<file path="config.mk">
export PLATFORM = asap7
export DESIGN_NAME = song_sequencer
export DESIGN_NICKNAME = d
export VERILOG_FILES = /design/src/rtl/song_sequencer.sv
export SDC_FILE = /design/constraint.sdc
export NUM_CORES = 1
export LEC_CHECK = 0
export BUFFER_PORTS_ARGS = -buffer_cell BUFx2_ASAP7_75t_R
export CORE_MARGIN = 1
export CORE_UTILIZATION = 35
export CORNER = BC
export DETAILED_ROUTE_END_ITERATION = 10
export GPL_ROUTABILITY_DRIVEN = 0
export PLACE_DENSITY = 0.65
export SLEW_MARGIN = 20
export SYNTH_ARGS = -nofsm -noshare
export SYNTH_HDL_FRONTEND = slang
export SYNTH_SLANG_ARGS = --single-unit
</file>
<file path="constraint.sdc">
# times in ps, capacitances in fF
create_clock -name clk -period 260 [get_ports clk]
set_input_delay 13 -clock clk [delete_from_list [all_inputs] [get_ports clk]]
set_output_delay 13 -clock clk [all_outputs]
set_load 2 [all_outputs]
</file>
<file path="src/rtl/song_sequencer.sv">
// Song sequencer: walks a song's note ROM, holding each note for its beat
// duration, and reports completion to the menu controller.
module song_sequencer #(
    parameter int unsigned BASE_SHIFT = 8
) (
    input  logic       clk,
    input  logic       reset_n,
    input  logic       start,
    input  logic [1:0] song,
    input  logic       abort,
    input  logic       beat_tick,
    input  logic       pause,
    output logic [9:0] rom_addr,
    input  logic [7:0] rom_data,
    output logic [4:0] note,
    output logic       note_valid,
    output logic [8:0] note_count,
    output logic       busy,
    output logic       done
);

    typedef enum logic [2:0] {
        S_IDLE,
        S_FETCH,
        S_WAIT,
        S_PLAY,
        S_DONE
    } state_t;

    state_t      state_q;
    logic [1:0]  song_q;
    logic [7:0]  offset_q;
    logic [2:0]  beats_q;
    logic [9:0]  rom_addr_q;
    logic [4:0]  note_q;
    logic        note_valid_q;
    logic [8:0]  note_count_q;
    logic        busy_q;
    logic        done_q;

    logic [9:0]  addr_d;
    logic [8:0]  count_inc_d;

    assign addr_d      = ({8'b0, song_q} << BASE_SHIFT) + {2'b0, offset_q};
    assign count_inc_d = (note_count_q == '1) ? note_count_q : note_count_q + 9'd1;

    always_ff @(posedge clk or negedge reset_n) begin
        if (!reset_n) begin
            state_q      <= S_IDLE;
            song_q       <= '0;
            offset_q     <= '0;
            beats_q      <= '0;
            rom_addr_q   <= '0;
            note_q       <= '0;
            note_valid_q <= 1'b0;
            note_count_q <= '0;
            busy_q       <= 1'b0;
            done_q       <= 1'b0;
        end else begin
            done_q <= 1'b0;
            if (abort) begin
                // Abort outranks start, beat ticks and the end marker.
                state_q      <= S_IDLE;
                note_valid_q <= 1'b0;
                busy_q       <= 1'b0;
            end else begin
                case (state_q)
                    S_IDLE: begin
                        if (start) begin
                            song_q       <= song;
                            offset_q     <= '0;
                            note_count_q <= '0;
                            busy_q       <= 1'b1;
                            state_q      <= (song == 2'd3) ? S_DONE : S_FETCH;
                        end
                    end
                    S_FETCH: begin
                        rom_addr_q <= addr_d;
                        state_q    <= S_WAIT;
                    end
                    S_WAIT: begin
                        if (rom_data == 8'h00) begin
                            state_q <= S_DONE;
                        end else begin
                            note_q       <= rom_data[7:3];
                            beats_q      <= (rom_data[2:0] == 3'd0) ? 3'd1 : rom_data[2:0];
                            note_valid_q <= 1'b1;
                            state_q      <= S_PLAY;
                        end
                    end
                    S_PLAY: begin
                        // Paused ticks are dropped, not remembered.
                        if (beat_tick && !pause) begin
                            if (beats_q == 3'd1) begin
                                note_valid_q <= 1'b0;
                                note_count_q <= count_inc_d;
                                if (offset_q == 8'hFF) begin
                                    state_q <= S_DONE;
                                end else begin
                                    offset_q <= offset_q + 8'd1;
                                    state_q  <= S_FETCH;
                                end
                            end else begin
                                beats_q <= beats_q - 3'd1;
                            end
                        end
                    end
                    S_DONE: begin
                        done_q  <= 1'b1;
                        busy_q  <= 1'b0;
                        state_q <= S_IDLE;
                    end
                    default: begin
                        busy_q  <= 1'b0;
                        state_q <= S_IDLE;
                    end
                endcase
            end
        end
    end

    assign rom_addr   = rom_addr_q;
    assign note       = note_q;
    assign note_valid = note_valid_q;
    assign note_count = note_count_q;
    assign busy       = busy_q;
    assign done       = done_q;

endmodule

</file>
After elaboration in Yosys (flattened, before gate mapping) --
Cells that the tools add are included. Widths: inputs -> output; s select.
Storage, ports and cells: flip-flop bits (word level) 43, input bits 16, output and inout port bits 27, logic and storage cells 87
Cells by class: add/subtract/negate cells 4, eq/ne operators 20, mux-type cells 33, bitwise logic cells 2, reductions and logical operators 18
Operator list (count):
- $mux 9 | 4
- $mux 3 | 11
- $mux 8 | 4
- $pmux 9 s2 | 1
- $pmux 8 s2 | 1
- $ne 2x2->1 const B | 7
- $ne 3x3->1 const B | 4
- $pmux 3 s4 | 1
- $reduce_and 6->1 | 2
- $add 10x8->10 | 1
- $add 9x1->9 const B | 1
- $eq 9x9->1 const B | 1
- $reduce_and 3->1 | 3
- $add 8x1->8 const B | 1
- $eq 8x8->1 const B | 1
- $logic_not 8->1 | 1
- $mux 1 | 8
- $eq 3x1->1 const B | 2
- $eq 3x2->1 const B | 2
- $logic_not 3->1 | 2
- $pmux 3 s2 | 1
- $reduce_and 5->1 | 1
- $pmux 1 s2 | 2
- $reduce_and 2->1 | 2
- other kinds (11) | 13

Depth between registers and ports, before layout --
Gate-level depths: netlist (run 1).
depth after elaboration 6, depth in mapped cells 9, mapped depth without buffers 6

Worst setup path after synthesis (run 1) --
No wires, ideal clock.
path type register -> register, start reg note_count_q[0] (netlist: note_count[0]), end reg note_count_q[5] (netlist: note_count[5]), library setup time 14.7 ps, arrival 209.9 ps, data required time 245.3 ps, slack 35.4 ps, stages on the path, launching flop included 8, buffers on the path 1, clock period less this slack 224.6 ps, cell sequence DFFASRHQNx1 OR3x1 OR5x1 OR4x1 AND3x1 BUFx3 NAND2x1 AO21x1
On the way: word-level cells in the longest chain between the ends 5, elaborated cells on any way between the ends 8, classes of those cells add/sub (1); eq/ne (2); mux (4); reduce/logical (1)
RTL lines:
- start, declared | line 37 | logic [8:0] note_count_q;
- start signal, assigned | line 96 | note_count_q <= count_inc_d;
- $add 9x1->9 | line 45 | assign count_inc_d = (note_count_q == '1) ? note_count_q : note_count_q + 9'd1;
- $mux 9 | line 45
- $mux 9 | line 94 | if (beats_q == 3'd1) begin
- $mux 9 | line 93 | if (beat_tick && !pause) begin
- $pmux 9 s2 | line 67 | case (state_q)
Several ways; a longest one is shown, not always the timed one. The select of a mux whose other input is x is not followed. A chain may end at the register's enable or synchronous reset.

Worst setup path after layout (run 1) --
Same ends and word-level chain as after synthesis.

==> metrics.cfg, run 1 <==
[drt]
route.detailed.drc=0
m3WireLength_um=344
vias_per_cell=6.12
firstDrtPassIters=4
wl_m4_um=55
drt_iter0_drc=57
routedWlPerCell_um=1.55
ant_nets=0
drt-total-wl_um=677
wirelength_m2_um=256
vias=2680

[place]
dp_hpwl_um=496
placed_area_um2=41.5
placed_cells=411
io_buffers=42

[final_layout]
final_cell_count_no_fill=438
finalNetCount=381
diodes=0
utilization=0.451
syn_to_final_growth_pct=25.2
final_cell_mix=BUFx2 (68), INVx1 (45), DFFASRHQNx1 (43), TIEHIx1 (43), AO21x1 (24)
post-route-cell-area_um2=43.6
drive_gt1_frac=0.298
layout_commonest_cell=BUFx2

[critical_path]
cp_cell_sequence=OR3x1 -> OR5x1 -> OR4x1 -> AND3x1 -> NAND2x1 -> AO21x1
cpMaxStageDelayCell=DFFASRHQNx1
required_ps=291
worst_setup_path_start_kind=flop
cp.arrival_ps=259
critPathMaxStageDelay_ps=58
end_kind=flop
rrSetupSlack_ps=31
crit_type=flop to flop
cp_max_fo=6

[synthesis]
syn-mean-instance-area_um2=0.134
synthCells=260
netlist-cell-type-count=27
yosysSeqAreaShare=0.468
yosysWarnings=1
synth_area_um2=34.8
ys_seq_elements=43

[global_routing]
grt_max_degree=44
grt_pass1_vias=2569
overflow=0
grt_usage=0.0590
grt_pass1_wl_um=1150

[clocking]
cts.sinks=43
h-tree-depth=2
numCtsBuffers=5
cts-root-buf=BUFx2
clock_latency_ps=41
clockBufferDepth=2
cts_setup_buffers=0
cts_tree=done
clk_pin_slew_ps=29

[outcome]
status=finished clean

[die]
pin_count=43
core_area_um2=96.6
rows=36
initial_core_util=0.361
dieArea_um2=143
die_width_um=12.0
dieHeight_um=12.0

[sta]
finClkSkew_ps=4.26
max_freq_mhz=4370
fin_setup_tns_ps=0
setup_viol=0
period_share=0.880
tightest_slew_ps=142
finalHoldViolations=0
hold_slack_ps=0.858
slew-limit-headroom=0.556
rsz0062_at_grt=false
drv_slew=0
finalCriticalPeriod_ps=229

[min_path]
hold_class=primary input to flop

[power]
p_per_area_nw_per_um2=21800
power_leakage_nw=20.6
vdd_drop_max_uv=5300

[job]
max-cap-violations=0

## final timing paths
path                          startpoint             to  cells after the start
min in group asynchronous        reset_n    rom_addr[1]                      2
max reg2reg                note_count[0]  note_count[5]                      6
min reg2reg                note_count[6]  note_count[6]                      1
max                        note_count[0]  note_count[5]                      6
max in group asynchronous        reset_n        note[1]                      2
min                                abort           done                      4
## cell usage after synthesis, drive strengths merged
cell | n | area [µm²]
INV | 45 | 1.97
DFFASRHQN | 43 | 16.3
AO21 | 28 | 2.51
NAND2 | 22 | 1.92
OA21 | 17 | 1.74
AND3 | 16 | 1.43
NOR2 | 15 | 1.31
BUF | 12 | 0.977
OAI21 | 12 | 1.40
AOI21 | 9 | 1.05
AND4 | 8 | 0.816
OR3 | 8 | 0.714
AND2 | 6 | 0.525
OR4 | 5 | 0.510
OAI22 | 3 | 0.437
OR5 | 3 | 0.350
AOI22 | 2 | 0.292
OR2 | 2 | 0.175
AND5 | 1 | 0.117
AO32 | 1 | 0.117
OA211 | 1 | 0.117
TIEHI | 1 | 0.0437
## repair_timing
| action | CTS | global route |
|---|---|---|
| hold buffers | 18 | 1 |
| resized for setup | 0 | 0 |
| hold endpoints to repair | 21 | 1 |
## worst max-delay path: cells and delay by family, from the launching register on
family           cells  cell delay, ps
AO/OA/AOI/OAI        1              15
AND/OR/NAND/NOR      5             144
flip-flops           1              58
## power breakdown
group	leakage (nW)	switching (mW)	internal [mW]	total, mW
logic	15.4	0.234	0.208	0.443
clock network	0.533	0.0803	0.0618	0.142
registers	4.68	0.0564	0.307	0.364
## flip-flops by register name, indices dropped and copies added (netlist names)
register and flops:
beats_q 3, song_q 2, done 1, note_valid 1
note 5, state_q 3, note_count 9, offset_q 8
rom_addr 10, busy 1
## stage by stage
step,setup slack (ps),total power [mW]
final,31.1,0.949
after global routing,24.2,0.988
after CTS,30.0,0.955
after detailed placement,32.7,0.811
after global placement,36.1,0.808
after floorplan,35.4,0.714
## routing by layer
metal  GRT usage  part of all wire
M2         0.128              0.38
M3         0.123              0.51
M4        0.0194             0.081
M5        0.0166             0.030
M6             0                 0
M7             0                 0
## kinds of logic (layout without fill, tap and decap cells)
family / after synthesis / after routing / share of synthesized area
compound gates: 73 / 73 / 0.220
buf+inv: 57 / 121 / 0.0846
flops: 43 / 43 / 0.468
other cells: 1 / 43 / 0.00126
simple gates: 86 / 86 / 0.226
## cell type report
type	count	area (µm²)
Inverter	45	1.97
Timing Repair Buffer	68	5.06
Sequential cell	43	16.3
Tie cell	43	1.88
Tap cell	72	2.10
Multi-Input combinational cell	159	15.5
Fill cell	528	53.0
Clock buffer	8	0.744
(Power assumes the default switching activity.)
==> run 2, diff against run 1 <==
--- a/config.mk
+++ b/config.mk
@@ -11,6 +11,7 @@
 export CORNER = BC
 export DETAILED_ROUTE_END_ITERATION = 10
 export GPL_ROUTABILITY_DRIVEN = 0
+export HOLD_SLACK_MARGIN = 5.0
 export PLACE_DENSITY = 0.65
 export SLEW_MARGIN = 20
 export SYNTH_ARGS = -nofsm -noshare
==> run 2 against run 1 <==
First-iteration DRC count down 1.8%. Combinational power about the same. Critical path type unchanged. Critical path depth up 1.
==> metrics.cfg, run 2 (synthesized netlist as in run 1, its figures left out) <==
[clocking]
cts_setup_buffers=0  ; unchanged
cts_resized=0  ; unchanged
cts.sinks=43  ; unchanged
clockBufferDepth=2  ; unchanged
hold_buffers=21  ; +3
cts-root-buf=BUFx2
clk_pin_slew_ps=29  ; about the same
clock_latency_ps=41  ; about the same
h-tree-depth=2  ; unchanged
cts_tree=done
numCtsBuffers=5  ; unchanged

[sta]
rsz0062_at_grt=false
period_share=0.881  ; about the same
fin_setup_tns_ps=0  ; unchanged
finalCriticalPeriod_ps=229  ; +0.141 ps
slew-limit-headroom=0.557  ; +0.00138
finalHoldViolations=0  ; unchanged
finClkSkew_ps=4.20  ; -0.0608 ps
tightest_slew_ps=142  ; -0.443 ps
worst_slack_ps=31.0  ; -0.141 ps
drv_slew=0  ; unchanged
setup_viol=0  ; unchanged
max_freq_mhz=4370  ; about the same

[power]
swShare=0.391  ; about the same
p_per_area_nw_per_um2=21700  ; -0.29%
vdd_drop_max_uv=5310  ; about the same
p_clk_frac=0.150  ; about the same
power_switching_mw=0.371  ; about the same
comb_power_share=0.467  ; about the same
power_leakage_nw=20.7  ; +0.42%
pwr-share-seq=0.383  ; about the same
power.internal_mw=0.578  ; about the same

[drt]
wirelength_m2_um=255  ; -0.39%
vias_per_cell=6.05  ; -1.0%
vias=2664  ; -0.60%
route.detailed.drc=0  ; unchanged
m3WireLength_um=344  ; unchanged
ant_nets=0  ; unchanged
drt-total-wl_um=678  ; +0.15%
drt_iter0_drc=56  ; -1.8%
route.top_layer_used=M5
routedWlPerCell_um=1.54  ; -0.31%
wl_m4_um=57  ; +3.6%
firstDrtPassIters=4  ; unchanged

[place]
io_buffers=42  ; unchanged
preCtsSetupSlack_ps=32.7  ; unchanged
placed_area_um2=41.5  ; unchanged
placed_cells=411  ; unchanged
dp_hpwl_um=496  ; unchanged

[critical_path]
critPathMaxStageDelay_ps=58  ; about the same
path_buf_inv=1  ; +1
critPathTopFamily=simple AND/OR/NAND/NOR gates
required_ps=301  ; +10 ps
rrSetupSlack_ps=31  ; about the same
cp_max_fo=6  ; unchanged
path_common_cell=OR3x1
cp_cell_sequence=OR3x1 -> OR5x1 -> BUFx3 -> OR3x1 -> AND4x1 -> AND5x1 -> AO21x1
reg2reg_depth=7  ; +1
end_kind=flop
cpMaxStageDelayCell=DFFASRHQNx1
crit_type=flop to flop
worst_setup_path_start_kind=flop
cp.depth=7  ; +1
cp.arrival_ps=270  ; +11 ps

[die]
core_area_um2=96.6  ; unchanged
die_width_um=12.0  ; unchanged
initial_core_util=0.361  ; unchanged
dieHeight_um=12.0  ; unchanged
dieArea_um2=143  ; unchanged
pin_count=43  ; unchanged
rows=36  ; unchanged

[final_layout]
register_area_um2=16.3  ; unchanged
post-route-cell-area_um2=43.7  ; +0.33%
drive_gt1_frac=0.302  ; +0.00382
final_cell_mix=BUFx2 (70), INVx1 (45), DFFASRHQNx1 (43), TIEHIx1 (43), AO21x1 (24)
diodes=0  ; unchanged
layout_commonest_cell=BUFx2
largest_register_ffs=10  ; unchanged
fill_cells=528  ; unchanged
final_cell_count_no_fill=440  ; +0.46%
finalNetCount=383  ; +0.52%
multi_input_area_um2=15.5  ; unchanged
syn_to_final_growth_pct=25.6

[min_path]
holdPathStages=4  ; unchanged
hold_class=primary input to flop

[global_routing]
overflow=0  ; unchanged
grt_pass1_vias=2580  ; +0.43%
grt_pass1_wl_um=1160  ; +0.43%
grt_usage=0.0592  ; +0.000192
grt_max_degree=44  ; unchanged

[job]
max-cap-violations=0  ; unchanged

[outcome]
status=finished clean

run 2: path summary, 6_finish.rpt:
| check | endpoint | startpoint |
|---|---|---|
| worst max-delay path | note_count[5] | note_count[0] |
| worst min-delay path | note[4] | rom_data[7] |
| worst max register to register | note_count[5] | note_count[0] |
| worst min register to register | note_count[6] | note_count[6] |
| max in group asynchronous | note[1] | reset_n |
| min in group asynchronous | rom_addr[1] | reset_n |
run 2: layout make-up:
class,count,area share
inverter,45,0.0450
tap,72,0.0480
timing repair buffer,70,0.119
clock buffer,8,0.0170
sequential,43,0.373
multi-input combinational,159,0.355
tie,43,0.0430
run 2: metrics by stage:
stage          utilization  power [mW]  hold slack (ps)
2_1_floorplan            -       0.714            -3.90
3_3_place_gp         0.429       0.808             28.8
3_5_place_dp         0.429       0.811             29.0
4_1_cts              0.453       0.956             5.84
5_1_grt              0.453       0.988             5.39
6_report             0.453       0.949             6.77
run 2: routing by layer:
metal,vias up,global-route usage
M5,0,0.0166
M4,30,0.0194
M2,1462,0.129
M1,1035,-
M7,-,0
M3,137,0.123
M6,0,0
run 2: worst reg2reg max path, stage delays in order, from the launching register on:
cell and delay [ps]:
DFFASRHQNx1 58, OR3x1 32, OR5x1 37, BUFx3 18, OR3x1 21, AND4x1 23, AND5x1 25, AO21x1 15
run 2: power groups by stage:
stage | Sequential (mW) | Clock, mW | Combinational (mW)
finish | 0.364 | 0.142 | 0.443
global route | 0.370 | 0.150 | 0.469
CTS | 0.365 | 0.143 | 0.448
detailed placement | 0.371 | 0 | 0.440
global placement | 0.370 | 0 | 0.438
floorplan | 0.360 | 0 | 0.354
